--- src/rtl/ddr_cmd_pkg.sv ---
// Shared types and command-pin encoding for the DDR4 command scheduler.
package ddr_cmd_pkg;

  // Width of the command/address bus the encodings below are defined on (A16..A0)
  localparam int CMD_AW  = 17;
  localparam int RAS_BIT = 16;
  localparam int CAS_BIT = 15;
  localparam int WE_BIT  = 14;
  localparam int AP_BIT  = 10;

  typedef enum logic [3:0] {
    S_IDLE,
    S_PRE,
    S_WAIT_RP,
    S_ACT,
    S_WAIT_RCD,
    S_CAS,
    S_BURST,
    S_PREA,
    S_WAIT_RP_ALL
  } state_e;

  typedef enum logic [2:0] {
    CMD_DES,
    CMD_ACT,
    CMD_RD,
    CMD_WR,
    CMD_PRE,
    CMD_PREA
  } cmd_e;

  // Build the A bus for a command; row/col arrive zero-extended to CMD_AW bits
  function automatic logic [CMD_AW-1:0] cmd_addr(input cmd_e cmd,
                                                 input logic [CMD_AW-1:0] row,
                                                 input logic [CMD_AW-1:0] col);
    logic [CMD_AW-1:0] a;
    a = '0;
    case (cmd)
      CMD_ACT: a = row;
      CMD_RD, CMD_WR: begin
        a          = col;
        a[RAS_BIT] = 1'b1;
        a[CAS_BIT] = 1'b0;
        a[WE_BIT]  = (cmd == CMD_RD);
        a[AP_BIT]  = 1'b0;
      end
      CMD_PRE, CMD_PREA: begin
        a[RAS_BIT] = 1'b0;
        a[CAS_BIT] = 1'b1;
        a[WE_BIT]  = 1'b0;
        a[AP_BIT]  = (cmd == CMD_PREA);
      end
      default: a = '0;
    endcase
    return a;
  endfunction

endpackage

--- src/rtl/open_row_table.sv ---
// Per-bank open-row tracker: a valid bit and row register for every bank,
// with a combinational lookup port and set / clear / clear-all update ports.
module open_row_table #(
  parameter int BANKW = 4,
  parameter int ROWW  = 17
) (
  input  logic             clk,
  input  logic             reset_n,
  input  logic [BANKW-1:0] lookup_bank,
  output logic             lookup_valid,
  output logic [ROWW-1:0]  lookup_row,
  input  logic             set_en,
  input  logic [BANKW-1:0] set_bank,
  input  logic [ROWW-1:0]  set_row,
  input  logic             clr_en,
  input  logic [BANKW-1:0] clr_bank,
  input  logic             clr_all
);

  localparam int NBANK = 1 << BANKW;

  logic [NBANK-1:0] valid_vec;
  logic [ROWW-1:0]  row_arr [NBANK];

  genvar gi;
  generate
    for (gi = 0; gi < NBANK; gi++) begin : g_bank
      logic            valid_reg;
      logic [ROWW-1:0] row_reg;

      // Closing wins over opening; a bank is only opened by an ACT to it
      always_ff @(posedge clk) begin
        if (!reset_n) begin
          valid_reg <= 1'b0;
          row_reg   <= '0;
        end else if (clr_all || (clr_en && clr_bank == BANKW'(gi))) begin
          valid_reg <= 1'b0;
        end else if (set_en && set_bank == BANKW'(gi)) begin
          valid_reg <= 1'b1;
          row_reg   <= set_row;
        end
      end

      assign valid_vec[gi] = valid_reg;
      assign row_arr[gi]   = row_reg;
    end
  endgenerate

  assign lookup_valid = valid_vec[lookup_bank];
  assign lookup_row   = row_arr[lookup_bank];

endmodule

--- src/rtl/ddr_cmd_sched.sv ---
// DDR4 command scheduler: one request in flight, issues PRE/ACT/RD/WR/PREA
// with tRP, tRCD and CAS-to-data spacing; all command pins are registered.
module ddr_cmd_sched
  import ddr_cmd_pkg::*;
#(
  parameter int BGWIDTH   = 2,
  parameter int BAWIDTH   = 2,
  parameter int ADDRWIDTH = 17,
  parameter int COLWIDTH  = 10,
  parameter int BL        = 8,
  parameter int TRP       = 4,
  parameter int TRCD      = 4,
  parameter int TCL       = 5
) (
  input  logic                 clk,
  input  logic                 reset_n,
  input  logic                 req_valid,
  output logic                 req_ready,
  input  logic                 req_we,
  input  logic [BGWIDTH-1:0]   req_bg,
  input  logic [BAWIDTH-1:0]   req_ba,
  input  logic [ADDRWIDTH-1:0] req_row,
  input  logic [COLWIDTH-1:0]  req_col,
  input  logic                 flush,
  output logic                 done,
  output logic                 done_we,
  output logic                 act_n,
  output logic                 cs_n,
  output logic [ADDRWIDTH-1:0] A,
  output logic [BGWIDTH-1:0]   bg,
  output logic [BAWIDTH-1:0]   ba
);

  localparam int BANKW   = BGWIDTH + BAWIDTH;
  localparam int T_BURST = TCL + BL;
  localparam int T_MAX   = (TRP > TRCD) ? ((TRP > T_BURST) ? TRP : T_BURST)
                                        : ((TRCD > T_BURST) ? TRCD : T_BURST);
  localparam int CNTW    = $clog2(T_MAX + 1);

  state_e                 state_reg;
  logic [CNTW-1:0]        cnt_reg;
  logic [BGWIDTH-1:0]     bg_lat_reg;
  logic [BAWIDTH-1:0]     ba_lat_reg;
  logic [ADDRWIDTH-1:0]   row_lat_reg;
  logic [COLWIDTH-1:0]    col_lat_reg;
  logic                   we_lat_reg;
  logic                   ready_reg;
  logic                   done_reg;
  logic                   done_we_reg;
  logic                   cs_n_reg;
  logic                   act_n_reg;
  logic [ADDRWIDTH-1:0]   a_reg;
  logic [BGWIDTH-1:0]     bg_reg;
  logic [BAWIDTH-1:0]     ba_reg;

  logic                   tbl_valid;
  logic [ADDRWIDTH-1:0]   tbl_row;
  logic                   row_hit;

  open_row_table #(
    .BANKW (BANKW),
    .ROWW  (ADDRWIDTH)
  ) u_table (
    .clk          (clk),
    .reset_n      (reset_n),
    .lookup_bank  ({req_bg, req_ba}),
    .lookup_valid (tbl_valid),
    .lookup_row   (tbl_row),
    .set_en       (state_reg == S_ACT),
    .set_bank     ({bg_lat_reg, ba_lat_reg}),
    .set_row      (row_lat_reg),
    .clr_en       (state_reg == S_PRE),
    .clr_bank     ({bg_lat_reg, ba_lat_reg}),
    .clr_all      (state_reg == S_PREA)
  );

  assign row_hit = tbl_valid && (tbl_row == req_row);

  // flush takes the idle slot, so it must also withdraw ready in that cycle
  assign req_ready = ready_reg & ~flush;
  assign done      = done_reg;
  assign done_we   = done_we_reg;
  assign cs_n      = cs_n_reg;
  assign act_n     = act_n_reg;
  assign A         = a_reg;
  assign bg        = bg_reg;
  assign ba        = ba_reg;

  // Scheduler FSM; every command state drives its pins for exactly one cycle
  always_ff @(posedge clk) begin
    if (!reset_n) begin
      state_reg   <= S_IDLE;
      cnt_reg     <= '0;
      bg_lat_reg  <= '0;
      ba_lat_reg  <= '0;
      row_lat_reg <= '0;
      col_lat_reg <= '0;
      we_lat_reg  <= 1'b0;
      ready_reg   <= 1'b0;
      done_reg    <= 1'b0;
      done_we_reg <= 1'b0;
      cs_n_reg    <= 1'b1;
      act_n_reg   <= 1'b1;
      a_reg       <= '0;
      bg_reg      <= '0;
      ba_reg      <= '0;
    end else begin
      cs_n_reg    <= 1'b1;
      act_n_reg   <= 1'b1;
      a_reg       <= '0;
      bg_reg      <= '0;
      ba_reg      <= '0;
      done_reg    <= 1'b0;
      done_we_reg <= 1'b0;
      case (state_reg)
        S_IDLE: begin
          if (flush) begin
            ready_reg <= 1'b0;
            state_reg <= S_PREA;
          end else if (req_valid && ready_reg) begin
            ready_reg   <= 1'b0;
            bg_lat_reg  <= req_bg;
            ba_lat_reg  <= req_ba;
            row_lat_reg <= req_row;
            col_lat_reg <= req_col;
            we_lat_reg  <= req_we;
            if (row_hit)        state_reg <= S_CAS;
            else if (tbl_valid) state_reg <= S_PRE;
            else                state_reg <= S_ACT;
          end else begin
            ready_reg <= 1'b1;
          end
        end
        S_PRE: begin
          cs_n_reg <= 1'b0;
          a_reg    <= ADDRWIDTH'(cmd_addr(CMD_PRE, '0, '0));
          bg_reg   <= bg_lat_reg;
          ba_reg   <= ba_lat_reg;
          cnt_reg  <= CNTW'(TRP - 1);
          state_reg <= (TRP > 1) ? S_WAIT_RP : S_ACT;
        end
        S_WAIT_RP: begin
          if (cnt_reg <= CNTW'(1)) state_reg <= S_ACT;
          else                     cnt_reg   <= cnt_reg - CNTW'(1);
        end
        S_ACT: begin
          cs_n_reg  <= 1'b0;
          act_n_reg <= 1'b0;
          a_reg     <= ADDRWIDTH'(cmd_addr(CMD_ACT, CMD_AW'(row_lat_reg), '0));
          bg_reg    <= bg_lat_reg;
          ba_reg    <= ba_lat_reg;
          cnt_reg   <= CNTW'(TRCD - 1);
          state_reg <= (TRCD > 1) ? S_WAIT_RCD : S_CAS;
        end
        S_WAIT_RCD: begin
          if (cnt_reg <= CNTW'(1)) state_reg <= S_CAS;
          else                     cnt_reg   <= cnt_reg - CNTW'(1);
        end
        S_CAS: begin
          cs_n_reg  <= 1'b0;
          a_reg     <= ADDRWIDTH'(cmd_addr(we_lat_reg ? CMD_WR : CMD_RD, '0,
                                           CMD_AW'(col_lat_reg)));
          bg_reg    <= bg_lat_reg;
          ba_reg    <= ba_lat_reg;
          // Burst spans CAS latency plus the data beats; done follows the last beat
          cnt_reg   <= CNTW'(T_BURST);
          state_reg <= S_BURST;
        end
        S_BURST: begin
          if (cnt_reg <= CNTW'(1)) begin
            done_reg    <= 1'b1;
            done_we_reg <= we_lat_reg;
            ready_reg   <= 1'b1;
            state_reg   <= S_IDLE;
          end else begin
            cnt_reg <= cnt_reg - CNTW'(1);
          end
        end
        S_PREA: begin
          cs_n_reg <= 1'b0;
          a_reg    <= ADDRWIDTH'(cmd_addr(CMD_PREA, '0, '0));
          cnt_reg  <= CNTW'(TRP - 1);
          if (TRP > 1) begin
            state_reg <= S_WAIT_RP_ALL;
          end else begin
            ready_reg <= 1'b1;
            state_reg <= S_IDLE;
          end
        end
        S_WAIT_RP_ALL: begin
          if (cnt_reg <= CNTW'(1)) begin
            ready_reg <= 1'b1;
            state_reg <= S_IDLE;
          end else begin
            cnt_reg <= cnt_reg - CNTW'(1);
          end
        end
        default: state_reg <= S_IDLE;
      endcase
    end
  end

endmodule

--- config.mk ---
export PLATFORM = asap7
export DESIGN_NAME = ddr_cmd_sched
export DESIGN_NICKNAME = d
export VERILOG_FILES = /design/src/rtl/ddr_cmd_pkg.sv /design/src/rtl/open_row_table.sv /design/src/rtl/ddr_cmd_sched.sv
export SDC_FILE = /design/constraint.sdc
export NUM_CORES = 1
export LEC_CHECK = 0
export BUFFER_PORTS_ARGS = -buffer_cell BUFx2_ASAP7_75t_R
export CORE_ASPECT_RATIO = 0.8
export CORE_MARGIN = 1.5
export CORE_UTILIZATION = 24
export CORNER = WC
export CTS_CLUSTER_DIAMETER = 30
export DETAILED_ROUTE_END_ITERATION = 12
export GPL_ROUTABILITY_DRIVEN = 1
export SLEW_MARGIN = 20
export SYNTH_ARGS = -nofsm -noshare
export SYNTH_HDL_FRONTEND = slang
export SYNTH_SLANG_ARGS = --single-unit
--- constraint.sdc ---
# times in ps, capacitances in fF
create_clock -name clk -period 760 [get_ports clk]
set_input_delay 0 -clock clk [delete_from_list [all_inputs] [get_ports clk]]
set_output_delay 0 -clock clk [all_outputs]
set_load 1 [all_outputs]
Word level (Yosys, flattened, before mapping)

Cells that the tools add are included.

Register bits: 354
Memories kept: 0
Word-level logic and storage cells: 231
Output and inout bits: 26
Bits in read-only memories: 0
Bits in writable memories: 0
Bits in latches: 0

Equality and inequality tests: 33
Shifts and indexed selects: 0
Magnitude comparators: 3
Div/mod/pow operators: 0
Muxes and demuxes: 27
Bitwise gates (word level): 20
Reduce and logical (&&, ||, !) cells: 100
Add/sub/neg operators: 1
Multiply operators: 0

Operators by type and width:

| cell                                                | number |
|---|---|
| binary-select mux 17 bit (select 4 bit)             | 1 |
| one-hot mux 17 bit (4 select lines)                 | 1 |
| AND reduction 2 bit                                 | 20 |
| OR reduction 2 bit                                  | 19 |
| equality test 4 bit, second input constant          | 9 |
| logical AND 1 bit                                   | 34 |
| two-way mux 17 bit                                  | 2 |
| equality test 4 x 3 -> 1 bit, second input constant | 8 |
| one-hot mux 4 bit (8 select lines)                  | 1 |
| two-way mux 4 bit                                   | 6 |
| inverter 1 bit                                      | 18 |
| equality test 17 bit                                | 1 |
| equality test 4 x 2 -> 1 bit, second input constant | 4 |
| logical OR 1 bit                                    | 16 |
| one-hot mux 4 bit (3 select lines)                  | 1 |
| two-way mux 10 bit                                  | 1 |
| two-way mux 1 bit                                   | 9 |
| equality test 4 x 1 -> 1 bit, second input constant | 2 |
| logical NOT 4 bit                                   | 2 |
| OR reduction 4 bit                                  | 2 |
| equality test 2 x 3 -> 1 bit, second input constant | 2 |
| inequality test 2 bit, second input constant        | 3 |
| one-hot mux 3 bit (2 select lines)                  | 1 |
| AND reduction 3 bit                                 | 2 |
| 17 further kinds                                    | 19 |

Longest topological paths before layout

Gate-level depths: netlist (run 1).

Word-level depth: 10
Depth in mapped cells: 12
Gate-level depth less buffers: 8

By module

Synthesis (run 1) repeated with hierarchy kept, for this count alone.

Cell total of the unflattened synthesis: 2401
Area total of the unflattened synthesis: 290.142 µm²

By module, submodules not included:

| module         | instances | seq. area each (µm²) | cells an instance | area each (µm²) |
|---|---|---|---|---|
| open_row_table | 1         | 83.981               | 2031              | 242.509 |
| ddr_cmd_sched  | 1         | 19.246               | 370               | 47.633 |

Least setup slack after synthesis (run 1)

No wires, ideal clock.

Path kind: flip-flop to flip-flop
Start: register state_reg[3]
End: register u_table.g_bank[15].row_reg[14]
Path slack: 227.5 ps
Stages on the path, launching flop included: 12
Library setup time: 27.6 ps
Arrival time: 504.9 ps
Buffers on the path: 4
Data required time: 732.4 ps
Cells stage by stage: DFFHQNx1 > INVx2 > NOR2x2 > INVx1 > OR3x1 > BUFx3 > OR5x1 > BUFx3 > BUFx4f > NAND2x1 > OA211x2 > BUFx2

Cells in the longest elaborated chain, start to end: 5
Elaborated cells between the ends (all ways): 8
Those cells by class: 3 x eq/ne; 1 x bitwise; 4 x reduce/logical

Ends and longest elaborated chain:

| element                                  | RTL line             | source |
|---|---|---|
| start, declared                          | ddr_cmd_sched.sv:40  | `state_e state_reg;` |
| start signal, assigned                   | ddr_cmd_sched.sv:140 | `state_reg <= (TRP > 1) ? S_WAIT_RP : S_ACT;` |
| start signal, assigned                   | ddr_cmd_sched.sv:153 | `state_reg <= (TRCD > 1) ? S_WAIT_RCD : S_CAS;` |
| equality test 4 x 1 -> 1 bit             | ddr_cmd_sched.sv:72  | `.clr_en (state_reg == S_PRE),` |
| logical AND 1 bit                        | open_row_table.sv:36 | `end else if (clr_all \|\| (clr_en && clr_bank == BANKW'(gi))) begin` |
| logical OR 1 bit                         | open_row_table.sv:36 |  |
| inverter 1 bit (no source line)          | n/a                  |  |
| AND reduction 2 bit (no source line) (*) | n/a                  |  |
| end signal, assigned                     | open_row_table.sv:40 | `row_reg <= set_row;` |
| end, declared                            | open_row_table.sv:29 | `logic [ROWW-1:0] row_reg;` |

Every way passes the cells marked *; elsewhere a longest branch is shown, timed or not.
A chain may end at the register's enable or synchronous reset.

Worst setup path in the final report (run 1)

Start: register state_reg[3]
End: register u_table.g_bank[2].row_reg[7]

Cells in the longest elaborated chain, start to end: 5
Elaborated cells between the ends (all ways): 8
Those cells by class: 3 x eq/ne; 1 x bitwise; 4 x reduce/logical

Ends and longest elaborated chain:

| element                                  | RTL line |
|---|---|
| equality test 4 x 1 -> 1 bit             | ddr_cmd_sched.sv:72 |
| logical AND 1 bit                        | open_row_table.sv:36 |
| logical OR 1 bit                         | open_row_table.sv:36 |
| inverter 1 bit (no source line)          | n/a |
| AND reduction 2 bit (no source line) (*) | n/a |
| end signal, assigned                     | open_row_table.sv:40 |
| end, declared                            | open_row_table.sv:29 |

Marks and branches as above.

==> flow_summary.html, run 1 <==
<table>
<tr><th>Metric</th><th>Value</th></tr>
<tr><th colspan="2">Route</th></tr>
<tr><td>Wire length per cell</td><td>2.797 um</td></tr>
<tr><td>Overall via count from detail_route</td><td>18,780</td></tr>
<tr><td>Vias per inst</td><td>8.093</td></tr>
<tr><td>Length of the first detailed-routing pass in iterations</td><td>4</td></tr>
<tr><td>DRC errors left</td><td>0</td></tr>
<tr><td>Total Routed Length</td><td>6490 um</td></tr>
<tr><td>Detailed-routing wirelength on M2</td><td>2800 um</td></tr>
<tr><td>Antenna Nets Post-Route</td><td>0</td></tr>
<tr><td>M4 routed WL</td><td>559 um</td></tr>
<tr><td>Wire length on M3</td><td>2953 um</td></tr>
<tr><td>Number of design-rule violations left by the first detailed-router iteration</td><td>639</td></tr>
<tr><th colspan="2">Yosys</th></tr>
<tr><td>Commonest cells post-synth</td><td>BUFx2, NAND2x1, OA211x2, DFFHQNx1, INVx1</td></tr>
<tr><td>Net count after synthesis</td><td>2,328</td></tr>
<tr><td>Register area share after synthesis</td><td>37.31%</td></tr>
<tr><td>Main synth FF type</td><td>DFFHQNx1</td></tr>
<tr><td>Syn Inst Count</td><td>2,292</td></tr>
<tr><td>Cell type with the highest aggregate area in the netlist</td><td>DFFHQNx1</td></tr>
<tr><td>Share of the synthesized area in the top cell type</td><td>37.31%</td></tr>
<tr><td>Synth Register Bits</td><td>354</td></tr>
<tr><td>Number of synthesis warnings</td><td>1</td></tr>
<tr><td>Unique cell type count in the Yosys netlist</td><td>38</td></tr>
<tr><td>Count leader, synth</td><td>BUFx2</td></tr>
<tr><td>Post-Syn Area</td><td>276.7 um2</td></tr>
<tr><td>Fraction of registers with async set or reset after synthesis</td><td>0%</td></tr>
<tr><td>Biggest area contributors in the synthesized netlist</td><td>DFFHQNx1, OA211x2, NAND2x1</td></tr>
<tr><td>Mean post-synth cell area</td><td>0.1207 um2</td></tr>
<tr><th colspan="2">Placement</th></tr>
<tr><td>Total cell area at the placement stage</td><td>255.3 um2</td></tr>
<tr><td>Placed wire-length estimate</td><td>4083 um</td></tr>
<tr><td>Routability cong.</td><td>0.5765</td></tr>
<tr><td>DP Worst Slack</td><td>140.0 ps</td></tr>
<tr><td>Number of placed cells counting well taps</td><td>2,173</td></tr>
<tr><td>Number of buffer cells added on primary ports</td><td>61</td></tr>
<tr><th colspan="2">STA</th></tr>
<tr><td>Number of pins with negative max-slew slack in the final report</td><td>0</td></tr>
<tr><td>PnR worst setup slack</td><td>113.7 ps</td></tr>
<tr><td>Tcrit/Tclk final</td><td>85.04%</td></tr>
<tr><td>Worst Max-Slew Pin Slew</td><td>265.9 ps</td></tr>
<tr><td>Worst clock skew</td><td>13.97 ps</td></tr>
<tr><td>Achievable clock frequency</td><td>1547 MHz</td></tr>
<tr><td>Unrepaired setup endpoints after global routing</td><td>false</td></tr>
<tr><td>Tightest hold margin</td><td>-0.3541 ps</td></tr>
<tr><td>Setup_tns</td><td>0 ps</td></tr>
<tr><td>Worst rel slew slack</td><td>16.89%</td></tr>
<tr><td>Hold violation count in the final report</td><td>1</td></tr>
<tr><td>Setup Viol. Count Final</td><td>0</td></tr>
<tr><td>Crit path time final</td><td>646.3 ps</td></tr>
<tr><th colspan="2">Floorplanning</th></tr>
<tr><td>Core region area</td><td>1146 um2</td></tr>
<tr><td>Num rows</td><td>112</td></tr>
<tr><td>Floorplan die height</td><td>33.37 um</td></tr>
<tr><td>Number of top-level design ports</td><td>62</td></tr>
<tr><td>Die area</td><td>1367 um2</td></tr>
<tr><td>Width of the die</td><td>40.96 um</td></tr>
<tr><td>Initial cell density of the core</td><td>24.14%</td></tr>
<tr><th colspan="2">CTS</th></tr>
<tr><td>Clock tree root buffer cell</td><td>BUFx8</td></tr>
<tr><td>Clock transition time at the flip-flop clock pins of the worst setup and hold paths</td><td>26 ps</td></tr>
<tr><td>Deepest clock path buffer count</td><td>3</td></tr>
<tr><td>H-tree depth</td><td>1</td></tr>
<tr><td>CTS tree</td><td>done</td></tr>
<tr><td>Clock tree sinks</td><td>354</td></tr>
<tr><td>Number of buffers created by CTS</td><td>20</td></tr>
<tr><td>Post-cts repair resize count</td><td>0</td></tr>
<tr><td>Clock insertion delay at the later pin of the skew report</td><td>134 ps</td></tr>
<tr><th colspan="2">Finish</th></tr>
<tr><td>P&amp;R area growth vs syn</td><td>-1.454%</td></tr>
<tr><td>Fraction of final layout cells sized beyond drive strength 1</td><td>38.79%</td></tr>
<tr><td>Fillers</td><td>4,763</td></tr>
<tr><td>Count of placed standard cells in the final layout, fillers left out</td><td>2,320</td></tr>
<tr><td>Layout Cell Area excl Fill</td><td>272.7 um2</td></tr>
<tr><td>Max FFs per register</td><td>272</td></tr>
<tr><td>Final-stage net count</td><td>2,061</td></tr>
<tr><td>Utilization after layout</td><td>23.79%</td></tr>
<tr><td>Antenna Diode Count</td><td>0</td></tr>
<tr><th colspan="2">Hold path</th></tr>
<tr><td>Worst hold path startpoint</td><td>reset_n</td></tr>
<tr><td>Type of the worst min-delay path</td><td>input pin to flip-flop</td></tr>
<tr><th colspan="2">Setup path</th></tr>
<tr><td>Critical path launch point type</td><td>flip-flop</td></tr>
<tr><td>Data arrival time of the critical path</td><td>750 ps</td></tr>
<tr><td>Critical R2R Launch</td><td>state_reg[3]</td></tr>
<tr><td>Start point of the critical path</td><td>state_reg[3]</td></tr>
<tr><td>CP Class</td><td>flip-flop to flip-flop</td></tr>
<tr><td>Crit path max fanout</td><td>27</td></tr>
<tr><td>Sort of element at the end of the critical path</td><td>flip-flop</td></tr>
<tr><td>Required time reported for the critical path endpoint</td><td>864 ps</td></tr>
<tr><th colspan="2">Power and ir drop</th></tr>
<tr><td>PwrDens</td><td>3639 nW/um2</td></tr>
<tr><td>Leakage power of the design</td><td>3553 nW</td></tr>
<tr><td>Total power</td><td>0.9922 mW</td></tr>
<tr><td>Worst vdd ir</td><td>1972 uV</td></tr>
<tr><th colspan="2">GRT</th></tr>
<tr><td>Maximum number of pins on one net before global-route repair</td><td>113</td></tr>
<tr><td>Vias in the first global route</td><td>15,530</td></tr>
<tr><td>Aggregate global-route resource usage</td><td>5.478%</td></tr>
<tr><td>Grt ovf</td><td>0</td></tr>
<tr><td>Wire length of the first global-routing pass</td><td>9423 um</td></tr>
<tr><th colspan="2">Status</th></tr>
<tr><td>Outcome</td><td>finished with violations</td></tr>
<tr><td>Violations in the final reports</td><td>negative hold slack</td></tr>
<tr><th colspan="2">Job</th></tr>
<tr><td>Number of maximum-capacitance violations</td><td>0</td></tr>
</table>
==> critical path, stage by stage, from the launching register on <==
cell and delay, ps:
DFFHQNx1 113, INVx2 38, NOR2x2 24, AND3x1 68, AND3x1 92, AND2x2 83
INVx2 99, NAND2x1 40, OA211x2 46
==> path summary, 6_finish.rpt <==
check | cells past startpoint | slack [ps] | end
worst max-delay path | 8 | 114 | u_table.g_bank[2].row_reg[7]
worst min-delay path | 3 | -0.4 | u_table.g_bank[5].row_reg[0]
worst max register to register | 8 | 114 | u_table.g_bank[2].row_reg[7]
worst min register to register | 2 | 96 | cnt_reg[3]
==> repair_timing <==
action,4_1_cts,5_1_grt
hold endpoints to repair,55,0
setup buffers,0,0
hold buffers,105,0
==> routing by layer <==
metal  vias up  global-route usage (%)
M3        1160                   10.22
M2       10580                   14.44
M1        6912                       -
M6           0                       0
M4         121                   1.026
M5           2                   1.022
M7           -                       0
==> power breakdown <==
group / internal [mW] / total (mW) / switching, mW
Sequential: 0.463 / 0.482 / 0.0179
Combinational: 0.0880 / 0.192 / 0.101
Clock: 0.157 / 0.319 / 0.162
==> cell families (layout without fill, tap and decap cells) <==
kind of cell    after synthesis  count (layout)  share of synthesized area (%)
flops                       354             354                          37.31
compound gates              584             584                          24.76
xor+xnor                      9               9                         0.5217
buf+inv                     735             482                          17.62
simple gates                610             610                          19.79
==> cell usage in the layout, fill, tap and decap left out, types with 21 or more instances in the layout <==
master    count
AND2x2       35
AO21x1       53
NOR2x1       37
OA211x2     427
AND3x1       30
INVx1       224
OA21x2       21
DFFHQNx1    354
BUFx2       184
NAND2x1     433
==> area by class of cell <==
cell class | instances | area, um2 | share of cell area [%]
multi-input combinational | 1203 | 124.7 | 45.74
sequential | 354 | 103.2 | 37.86
timing repair buffer | 215 | 17.95 | 6.583
inverter | 231 | 10.25 | 3.759
tap | 281 | 8.194 | 3.005
clock buffer | 28 | 7.071 | 2.593
clock inverter | 8 | 1.268 | 0.4652
Note: power is estimated with default switching activity, not from simulation.
==> run 2: changes to the inputs <==
Settings changed: BUFFER_PORTS_ARGS -buffer_cell BUFx2_ASAP7_75t_R to not set, DONT_BUFFER_PORTS set to 1.
Clock period 760 ps to 790 ps, I/O delays scaled along.
==> run 2 against run 1 <==
- combinational power down 7%
- sequential power down 4%
- via count down 0.70%
- non-clock buffer count down 18
- clock-buffer cell count up 1
- final cell count down 0.91%
- critical path type unchanged
- utilization down 0.18 points
- die area unchanged
- the flow finishes with violations (max-slew violations)
- clock skew up 1.6 ps
- global-route usage up 0.11 points
==> flow_summary.html, run 2 (synthesis gave the netlist of run 1 again) <==
<table>
<tr><th>Metric</th><th>Value</th></tr>
<tr><th colspan="2">CTS</th></tr>
<tr><td>CTS tree</td><td>done</td></tr>
<tr><td>Deepest clock path buffer count</td><td>3 (unchanged)</td></tr>
<tr><td>Clock tree sinks</td><td>354 (unchanged)</td></tr>
<tr><td>H-tree depth</td><td>1 (unchanged)</td></tr>
<tr><td>Number of buffers created by CTS</td><td>19 (-5.0%)</td></tr>
<tr><td>Clock insertion delay at the later pin of the skew report</td><td>135 ps (about the same)</td></tr>
<tr><td>Clock tree root buffer cell</td><td>BUFx8</td></tr>
<tr><td>Clock transition time at the flip-flop clock pins of the worst setup and hold paths</td><td>26 ps (about the same)</td></tr>
<tr><th colspan="2">Power and ir drop</th></tr>
<tr><td>Leakage power of the design</td><td>3521 nW (-0.89%)</td></tr>
<tr><td>Reported net switching power</td><td>0.2534 mW (-9.7%)</td></tr>
<tr><td>Reg power frac</td><td>49.7% (+1.1 points)</td></tr>
<tr><td>Clock group share of total power</td><td>31.3% (-0.8 points)</td></tr>
<tr><td>PwrDens</td><td>3456 nW/um2 (-5.0%)</td></tr>
<tr><td>Switching Share</td><td>27.09% (-1.2 points)</td></tr>
<tr><td>Worst vdd ir</td><td>1767 uV (-10%)</td></tr>
<tr><td>Portion of total power attributed to combinational logic</td><td>19.0% (-0.3 points)</td></tr>
<tr><td>Internal power of the cells</td><td>0.6785 mW (-4.2%)</td></tr>
<tr><th colspan="2">STA</th></tr>
<tr><td>Achievable clock frequency</td><td>1432 MHz (-7.4%)</td></tr>
<tr><td>Setup Viol. Count Final</td><td>0 (unchanged)</td></tr>
<tr><td>Worst Max-Slew Pin Slew</td><td>334.8 ps (+68.87 ps)</td></tr>
<tr><td>Tightest hold margin</td><td>5.493 ps (+5.847 ps)</td></tr>
<tr><td>Number of pins with negative max-slew slack in the final report</td><td>29 (+29)</td></tr>
<tr><td>Unrepaired setup endpoints after global routing</td><td>false</td></tr>
<tr><td>Crit path time final</td><td>698.3 ps (+51.98 ps)</td></tr>
<tr><td>PnR worst setup slack</td><td>91.73 ps (-21.98 ps)</td></tr>
<tr><td>Setup_tns</td><td>0 ps (unchanged)</td></tr>
<tr><td>Worst clock skew</td><td>15.58 ps (+1.608 ps)</td></tr>
<tr><td>Hold violation count in the final report</td><td>0 (-1)</td></tr>
<tr><td>Tcrit/Tclk final</td><td>88.39% (+3.4 points)</td></tr>
<tr><td>Worst rel slew slack</td><td>-4.628% (-22 points)</td></tr>
<tr><th colspan="2">Setup path</th></tr>
<tr><td>Worst reg2reg path endpoint</td><td>u_table.g_bank[0].row_reg[0]</td></tr>
<tr><td>Data arrival time of the critical path</td><td>804 ps (+54 ps)</td></tr>
<tr><td>Required time reported for the critical path endpoint</td><td>896 ps (+32 ps)</td></tr>
<tr><td>Critical path launch point type</td><td>flip-flop</td></tr>
<tr><td>Crit path max fanout</td><td>18 (-33%)</td></tr>
<tr><td>Critical R2R Launch</td><td>state_reg[3]</td></tr>
<tr><td>Number of cells traversed by the worst register-to-register path</td><td>10 (+2)</td></tr>
<tr><td>Sort of element at the end of the critical path</td><td>flip-flop</td></tr>
<tr><td>CP Class</td><td>flip-flop to flip-flop</td></tr>
<tr><td>Start point of the critical path</td><td>state_reg[3]</td></tr>
<tr><td>Register-to-register setup slack</td><td>92 ps (-22 ps)</td></tr>
<tr><th colspan="2">Status</th></tr>
<tr><td>Outcome</td><td>finished with violations</td></tr>
<tr><td>Violations in the final reports</td><td>max-slew violations</td></tr>
<tr><th colspan="2">GRT</th></tr>
<tr><td>Vias in the first global route</td><td>15,510 (-0.17%)</td></tr>
<tr><td>Most used routing layer in global routing</td><td>M2</td></tr>
<tr><td>Global-route M2 utilization</td><td>14.40% (-0.036 points)</td></tr>
<tr><td>M3 layer usage reported by global route</td><td>10.58% (+0.36 points)</td></tr>
<tr><td>Grt ovf</td><td>0 (unchanged)</td></tr>
<tr><td>Wire length of the first global-routing pass</td><td>9526 um (+1.1%)</td></tr>
<tr><td>Aggregate global-route resource usage</td><td>5.592% (+0.11 points)</td></tr>
<tr><td>Global-route M4 utilization</td><td>1.252% (+0.23 points)</td></tr>
<tr><td>Maximum number of pins on one net before global-route repair</td><td>319 (+180%)</td></tr>
<tr><th colspan="2">Floorplanning</th></tr>
<tr><td>Die area</td><td>1367 um2 (unchanged)</td></tr>
<tr><td>Num rows</td><td>112 (unchanged)</td></tr>
<tr><td>Floorplan die height</td><td>33.37 um (unchanged)</td></tr>
<tr><td>Number of top-level design ports</td><td>62 (unchanged)</td></tr>
<tr><td>Width of the die</td><td>40.96 um (unchanged)</td></tr>
<tr><td>Core region area</td><td>1146 um2 (unchanged)</td></tr>
<tr><td>Initial cell density of the core</td><td>24.14% (unchanged)</td></tr>
<tr><th colspan="2">Finish</th></tr>
<tr><td>Utilization after layout</td><td>23.61% (-0.18 points)</td></tr>
<tr><td>Most common cell after layout, fill and taps aside</td><td>NAND2x1</td></tr>
<tr><td>Antenna Diode Count</td><td>0 (unchanged)</td></tr>
<tr><td>P&amp;R area growth vs syn</td><td>-2.182%</td></tr>
<tr><td>Leading cell types in the layout, fill and taps excluded</td><td>NAND2x1, OA211x2, DFFHQNx1</td></tr>
<tr><td>Final-stage net count</td><td>2,042 (-0.92%)</td></tr>
<tr><td>Fraction of final layout cells sized beyond drive strength 1</td><td>38.11% (-0.69 points)</td></tr>
<tr><td>Max FFs per register</td><td>272 (unchanged)</td></tr>
<tr><th colspan="2">Hold path</th></tr>
<tr><td>Worst hold path depth</td><td>3 (unchanged)</td></tr>
<tr><td>Type of the worst min-delay path</td><td>input pin to flip-flop</td></tr>
<tr><td>Hold EP</td><td>ba_lat_reg[0]</td></tr>
<tr><td>Worst hold path startpoint</td><td>req_ba[0]</td></tr>
<tr><th colspan="2">Route</th></tr>
<tr><td>Overall via count from detail_route</td><td>18,640 (-0.70%)</td></tr>
<tr><td>Vias per inst</td><td>8.110 (+0.20%)</td></tr>
<tr><td>Length of the first detailed-routing pass in iterations</td><td>4 (unchanged)</td></tr>
<tr><td>Number of design-rule violations left by the first detailed-router iteration</td><td>658 (+3.0%)</td></tr>
<tr><td>Wire length per cell</td><td>2.882 um (+3.0%)</td></tr>
<tr><td>DRC errors left</td><td>0 (unchanged)</td></tr>
<tr><td>Total Routed Length</td><td>6625 um (+2.1%)</td></tr>
<tr><td>Antenna Nets Post-Route</td><td>0 (unchanged)</td></tr>
<tr><th colspan="2">Placement</th></tr>
<tr><td>Number of buffer cells added on primary ports</td><td>0 (-100%)</td></tr>
<tr><td>DP Worst Slack</td><td>111.0 ps (-29.00 ps)</td></tr>
<tr><td>Routability cong.</td><td>0.5719 (-0.80%)</td></tr>
<tr><td>Placed wire-length estimate</td><td>4010 um (-1.8%)</td></tr>
<tr><th colspan="2">Job</th></tr>
<tr><td>Number of maximum-capacitance violations</td><td>0 (unchanged)</td></tr>
</table>
## run 2: cell types whose count changed in the layout (fill, tap and decap cells not counted), moves of 2 or more
cell,change
BUFx8,-2
BUFx4f,+3
BUFx16f,-4
BUFx6f,-4
BUFx5,-6
CKINVDCx8,-2
BUFx2,-10
BUFx24,+4
INVx6,-3
## run 2: power by group through the flow
stage          logic (mW)  registers (mW)  clock network [mW]
5_1_grt             0.185           0.465               0.306
4_1_cts             0.173           0.465               0.294
2_1_floorplan       0.166           0.471                   0
3_3_place_gp        0.149           0.479                   0
6_report            0.178           0.465               0.293
3_5_place_dp        0.153           0.479                   0
## run 2: timing repair
action,CTS,global route
hold buffers,149,3
endpoints found under the setup margin,0,0
endpoints found under the hold margin,322,89
setup buffers,0,0
## run 2: how the worst max path moves through the flow
stage	slack [ps]	cells past startpoint	endpoint
3_5_place_dp	111	10	u_table.g_bank[0].row_reg[0]
3_3_place_gp	129	8	u_table.g_bank[10].row_reg[3]
4_1_cts	106	10	u_table.g_bank[0].row_reg[0]
2_1_floorplan	258	11	u_table.g_bank[15].row_reg[14]
6_report	92	10	u_table.g_bank[0].row_reg[0]
5_1_grt	80	10	u_table.g_bank[0].row_reg[0]
## run 2: per-stage QoR
stage	instances	power, mW	area (um2)
2_1_floorplan	2292	0.6369	276.7
3_3_place_gp	2104	0.6283	249.2
3_5_place_dp	2111	0.6323	250.6
4_1_cts	2293	0.9321	269.1
5_1_grt	2299	0.9559	270.6
6_report	2299	0.9354	270.6
## run 2: layout make-up
class / instances / area (um2)
clock inverters: 4 / 0.3937
well taps: 281 / 8.194
inverters: 231 / 10.22
multi-input cells: 1203 / 124.7
clock buffers: 29 / 7.086
repair buffers: 197 / 16.83
fillers: 4649 / 875.7
flip-flops and latches: 354 / 103.2
## run 2: layer usage
metal | part of all wire [%] | routed length, um
M7 | 0 | 0
M6 | 0 | 0
M5 | 2.6 | 173
M4 | 10 | 690
M3 | 46 | 3045
M2 | 41 | 2717
## run 2: critical path: stages, from the launching register on
cell,delay (ps)
DFFHQNx1,110
INVx2,37
NOR2x2,53
INVx1,43
OR3x1,122
OR4x1,77
BUFx2,58
BUFx6f,49
BUFx10,47
NAND2x1,21
OA211x2,41
==> run 3: changes to the inputs <==
Settings changed: RECOVER_POWER set to 50.
==> run 3 against run 2 <==
- the run still ends with max-slew violations unresolved
- global-route usage is the same
- sequential share of layout area is essentially flat
- utilization is essentially flat
- combinational power is essentially flat
- routed wire length shrank 0.29%
- sequential power is essentially flat
- first-iteration DRC count grew 3.6%
- register-to-register slack lost 15 ps
==> flow_summary.html, run 3 (synthesis gave the netlist of run 1 again) <==
<table>
<tr><th>Metric</th><th>Value</th></tr>
<tr><th colspan="2">Power and ir drop</th></tr>
<tr><td>Reg power frac</td><td>49.6% (about the same)</td></tr>
<tr><td>Clock group share of total power</td><td>31.3% (about the same)</td></tr>
<tr><td>Portion of total power attributed to combinational logic</td><td>19.1% (about the same)</td></tr>
<tr><td>PwrDens</td><td>3461 nW/um2 (+0.14%)</td></tr>
<tr><td>Leakage power of the design</td><td>3510 nW (-0.33%)</td></tr>
<tr><td>Switching Share</td><td>27.04% (-0.044 points)</td></tr>
<tr><td>Worst vdd ir</td><td>1773 uV (+0.34%)</td></tr>
<tr><td>Reported net switching power</td><td>0.2531 mW (-0.12%)</td></tr>
<tr><td>Internal power of the cells</td><td>0.6792 mW (+0.11%)</td></tr>
<tr><th colspan="2">Status</th></tr>
<tr><td>Outcome</td><td>finished with violations</td></tr>
<tr><td>Violations in the final reports</td><td>max-slew violations</td></tr>
<tr><th colspan="2">Route</th></tr>
<tr><td>Length of the first detailed-routing pass in iterations</td><td>5 (+1)</td></tr>
<tr><td>Wire length on M3</td><td>3028 um (-0.56%)</td></tr>
<tr><td>DRC errors left</td><td>0 (unchanged)</td></tr>
<tr><td>Vias per inst</td><td>8.039 (-0.87%)</td></tr>
<tr><td>Wire length per cell</td><td>2.873 um (-0.29%)</td></tr>
<tr><td>Overall via count from detail_route</td><td>18,480 (-0.87%)</td></tr>
<tr><td>Detailed-routing wirelength on M2</td><td>2623 um (-3.5%)</td></tr>
<tr><td>M4 routed WL</td><td>784 um (+14%)</td></tr>
<tr><td>Number of design-rule violations left by the first detailed-router iteration</td><td>682 (+3.6%)</td></tr>
<tr><td>Total Routed Length</td><td>6606 um (-0.29%)</td></tr>
<tr><td>Antenna Nets Post-Route</td><td>0 (unchanged)</td></tr>
<tr><th colspan="2">CTS</th></tr>
<tr><td>H-tree depth</td><td>1 (unchanged)</td></tr>
<tr><td>Clock tree root buffer cell</td><td>BUFx8</td></tr>
<tr><td>CTS tree</td><td>done</td></tr>
<tr><td>Post-CTS Setup Inserts</td><td>0 (unchanged)</td></tr>
<tr><td>Clock transition time at the flip-flop clock pins of the worst setup and hold paths</td><td>26 ps (about the same)</td></tr>
<tr><td>Number of buffers created by CTS</td><td>19 (unchanged)</td></tr>
<tr><td>Deepest clock path buffer count</td><td>3 (unchanged)</td></tr>
<tr><td>Clock tree sinks</td><td>354 (unchanged)</td></tr>
<tr><td>Hold bufs inserted after CTS</td><td>149 (unchanged)</td></tr>
<tr><td>Clock insertion delay at the later pin of the skew report</td><td>135 ps (about the same)</td></tr>
<tr><th colspan="2">Finish</th></tr>
<tr><td>Fraction of final layout cells sized beyond drive strength 1</td><td>37.96% (-0.15 points)</td></tr>
<tr><td>Antenna Diode Count</td><td>0 (unchanged)</td></tr>
<tr><td>Leading cell types in the layout, fill and taps excluded</td><td>NAND2x1, OA211x2, DFFHQNx1</td></tr>
<tr><td>Most common cell after layout, fill and taps aside</td><td>NAND2x1</td></tr>
<tr><td>Max FFs per register</td><td>272 (unchanged)</td></tr>
<tr><td>Final-stage net count</td><td>2,042 (unchanged)</td></tr>
<tr><td>P&amp;R area growth vs syn</td><td>-2.271% (about the same)</td></tr>
<tr><th colspan="2">Setup path</th></tr>
<tr><td>Top cell family by delay on the critical path</td><td>simple AND/OR/NAND/NOR gates</td></tr>
<tr><td>Critical path launch point type</td><td>flip-flop</td></tr>
<tr><td>Most frequent CP cell</td><td>INVx1</td></tr>
<tr><td>Number of cells traversed by the worst register-to-register path</td><td>10 (unchanged)</td></tr>
<tr><td>Sort of element at the end of the critical path</td><td>flip-flop</td></tr>
<tr><td>Total stage count of the critical path</td><td>10 (unchanged)</td></tr>
<tr><td>Crit path max fanout</td><td>18 (unchanged)</td></tr>
<tr><td>Worst-path cell chain</td><td>INVx1 &gt; NOR2x2 &gt; INVx1 &gt; OR3x1 &gt; OR4x1 &gt; BUFx2 &gt; BUFx6f &gt; BUFx10 &gt; NAND2x1 &gt; OA211x2</td></tr>
<tr><td>Required time reported for the critical path endpoint</td><td>896 ps (about the same)</td></tr>
<tr><td>Critical path's slowest cell</td><td>OR3x1</td></tr>
<tr><td>Slowest stage delay, CP</td><td>121 ps (about the same)</td></tr>
<tr><td>CP Class</td><td>flip-flop to flip-flop</td></tr>
<tr><td>Data arrival time of the critical path</td><td>819 ps (+15 ps)</td></tr>
<tr><td>Critical path buffer and inverter count</td><td>5 (unchanged)</td></tr>
<tr><th colspan="2">STA</th></tr>
<tr><td>Setup Viol. Count Final</td><td>0 (unchanged)</td></tr>
<tr><td>Tcrit/Tclk final</td><td>90.24% (+1.9 points)</td></tr>
<tr><td>Setup_tns</td><td>0 ps (unchanged)</td></tr>
<tr><td>Tightest hold margin</td><td>4.544 ps (-0.9490 ps)</td></tr>
<tr><td>Worst clock skew</td><td>15.44 ps (-0.1391 ps)</td></tr>
<tr><td>Achievable clock frequency</td><td>1403 MHz (-2.1%)</td></tr>
<tr><td>Unrepaired setup endpoints after global routing</td><td>false</td></tr>
<tr><td>Worst Max-Slew Pin Slew</td><td>424.7 ps (+89.91 ps)</td></tr>
<tr><td>Hold violation count in the final report</td><td>0 (unchanged)</td></tr>
<tr><td>Worst rel slew slack</td><td>-32.73% (-28 points)</td></tr>
<tr><td>Number of pins with negative max-slew slack in the final report</td><td>92 (+220%)</td></tr>
<tr><td>Crit path time final</td><td>712.9 ps (+14.62 ps)</td></tr>
<tr><th colspan="2">GRT</th></tr>
<tr><td>Aggregate global-route resource usage</td><td>5.592% (unchanged)</td></tr>
<tr><td>Grt ovf</td><td>0 (unchanged)</td></tr>
<tr><td>Wire length of the first global-routing pass</td><td>9526 um (unchanged)</td></tr>
<tr><td>Maximum number of pins on one net before global-route repair</td><td>319 (unchanged)</td></tr>
<tr><td>Vias in the first global route</td><td>15,510 (unchanged)</td></tr>
<tr><th colspan="2">Floorplanning</th></tr>
<tr><td>Floorplan die height</td><td>33.37 um (unchanged)</td></tr>
<tr><td>Number of top-level design ports</td><td>62 (unchanged)</td></tr>
<tr><td>Num rows</td><td>112 (unchanged)</td></tr>
<tr><td>Core region area</td><td>1146 um2 (unchanged)</td></tr>
<tr><td>Initial cell density of the core</td><td>24.14% (unchanged)</td></tr>
<tr><td>Width of the die</td><td>40.96 um (unchanged)</td></tr>
<tr><td>Die area</td><td>1367 um2 (unchanged)</td></tr>
<tr><th colspan="2">Hold path</th></tr>
<tr><td>Type of the worst min-delay path</td><td>input pin to flip-flop</td></tr>
<tr><td>Worst hold path depth</td><td>3 (unchanged)</td></tr>
<tr><th colspan="2">Placement</th></tr>
<tr><td>Placed wire-length estimate</td><td>4010 um (unchanged)</td></tr>
<tr><td>Routability cong.</td><td>0.5719 (unchanged)</td></tr>
<tr><td>Number of buffer cells added on primary ports</td><td>0 (unchanged)</td></tr>
<tr><th colspan="2">Job</th></tr>
<tr><td>Number of maximum-capacitance violations</td><td>0 (unchanged)</td></tr>
</table>
## run 3: layout make-up
cell class	instances	area (um2)
clock inverter	4	0.3937
fill	4651	875.9
tap	281	8.194
timing repair buffer	197	16.62
clock buffer	29	7.086
sequential	354	103.2
inverter	231	10.18
multi-input combinational	1203	124.7
## run 3: power groups by stage
stage / clock (mW) / sequential (mW) / combinational, mW
after floorplan: 0 / 0.471 / 0.166
after global placement: 0 / 0.479 / 0.149
after detailed placement: 0 / 0.479 / 0.153
after CTS: 0.294 / 0.465 / 0.173
after global routing: 0.306 / 0.465 / 0.185
final: 0.293 / 0.464 / 0.179
## run 3: path summary, 6_finish.rpt
path	slack, ps	endpoint	from
setup / recovery	77	u_table.g_bank[0].row_reg[0]	state_reg[3]
hold / removal	5	ba_lat_reg[0]	req_ba[0]
setup reg to reg	77	u_table.g_bank[0].row_reg[0]	state_reg[3]
hold reg to reg	98	cnt_reg[3]	cnt_reg[3]
## run 3: worst reg2reg max path: cells and delay by family (launching register included)
family / cells / stage delay, ps
AND/OR/NAND/NOR: 4 / 283
buffers and inverters: 5 / 257
flip-flops: 1 / 107
AO/OA/AOI/OAI: 1 / 41
## run 3: per-layer routing
layer  track usage [%]  part of all wire [%]  vias up
M2               14.40                    40    10240
M3               10.58                    46     1240
M5              0.9987                   2.6        0
M4               1.252                    12      127
M1                   -                     -     6872
M6                   0                     0        0
M7                   0                     0        -
## run 3: through the flow
step           std cells  area, um2  util (%)  setup slack [ps]  power [mW]
2_1_floorplan       2292      276.7         -             257.5      0.6369
3_5_place_dp        2111      250.6     21.86             111.0      0.6323
6_report            2299      270.4     23.59             77.10      0.9358
4_1_cts             2293      269.1     23.47             106.1      0.9321
5_1_grt             2299      270.4     23.59             64.67      0.9565
3_3_place_gp        2104      249.2     21.74             128.5      0.6283
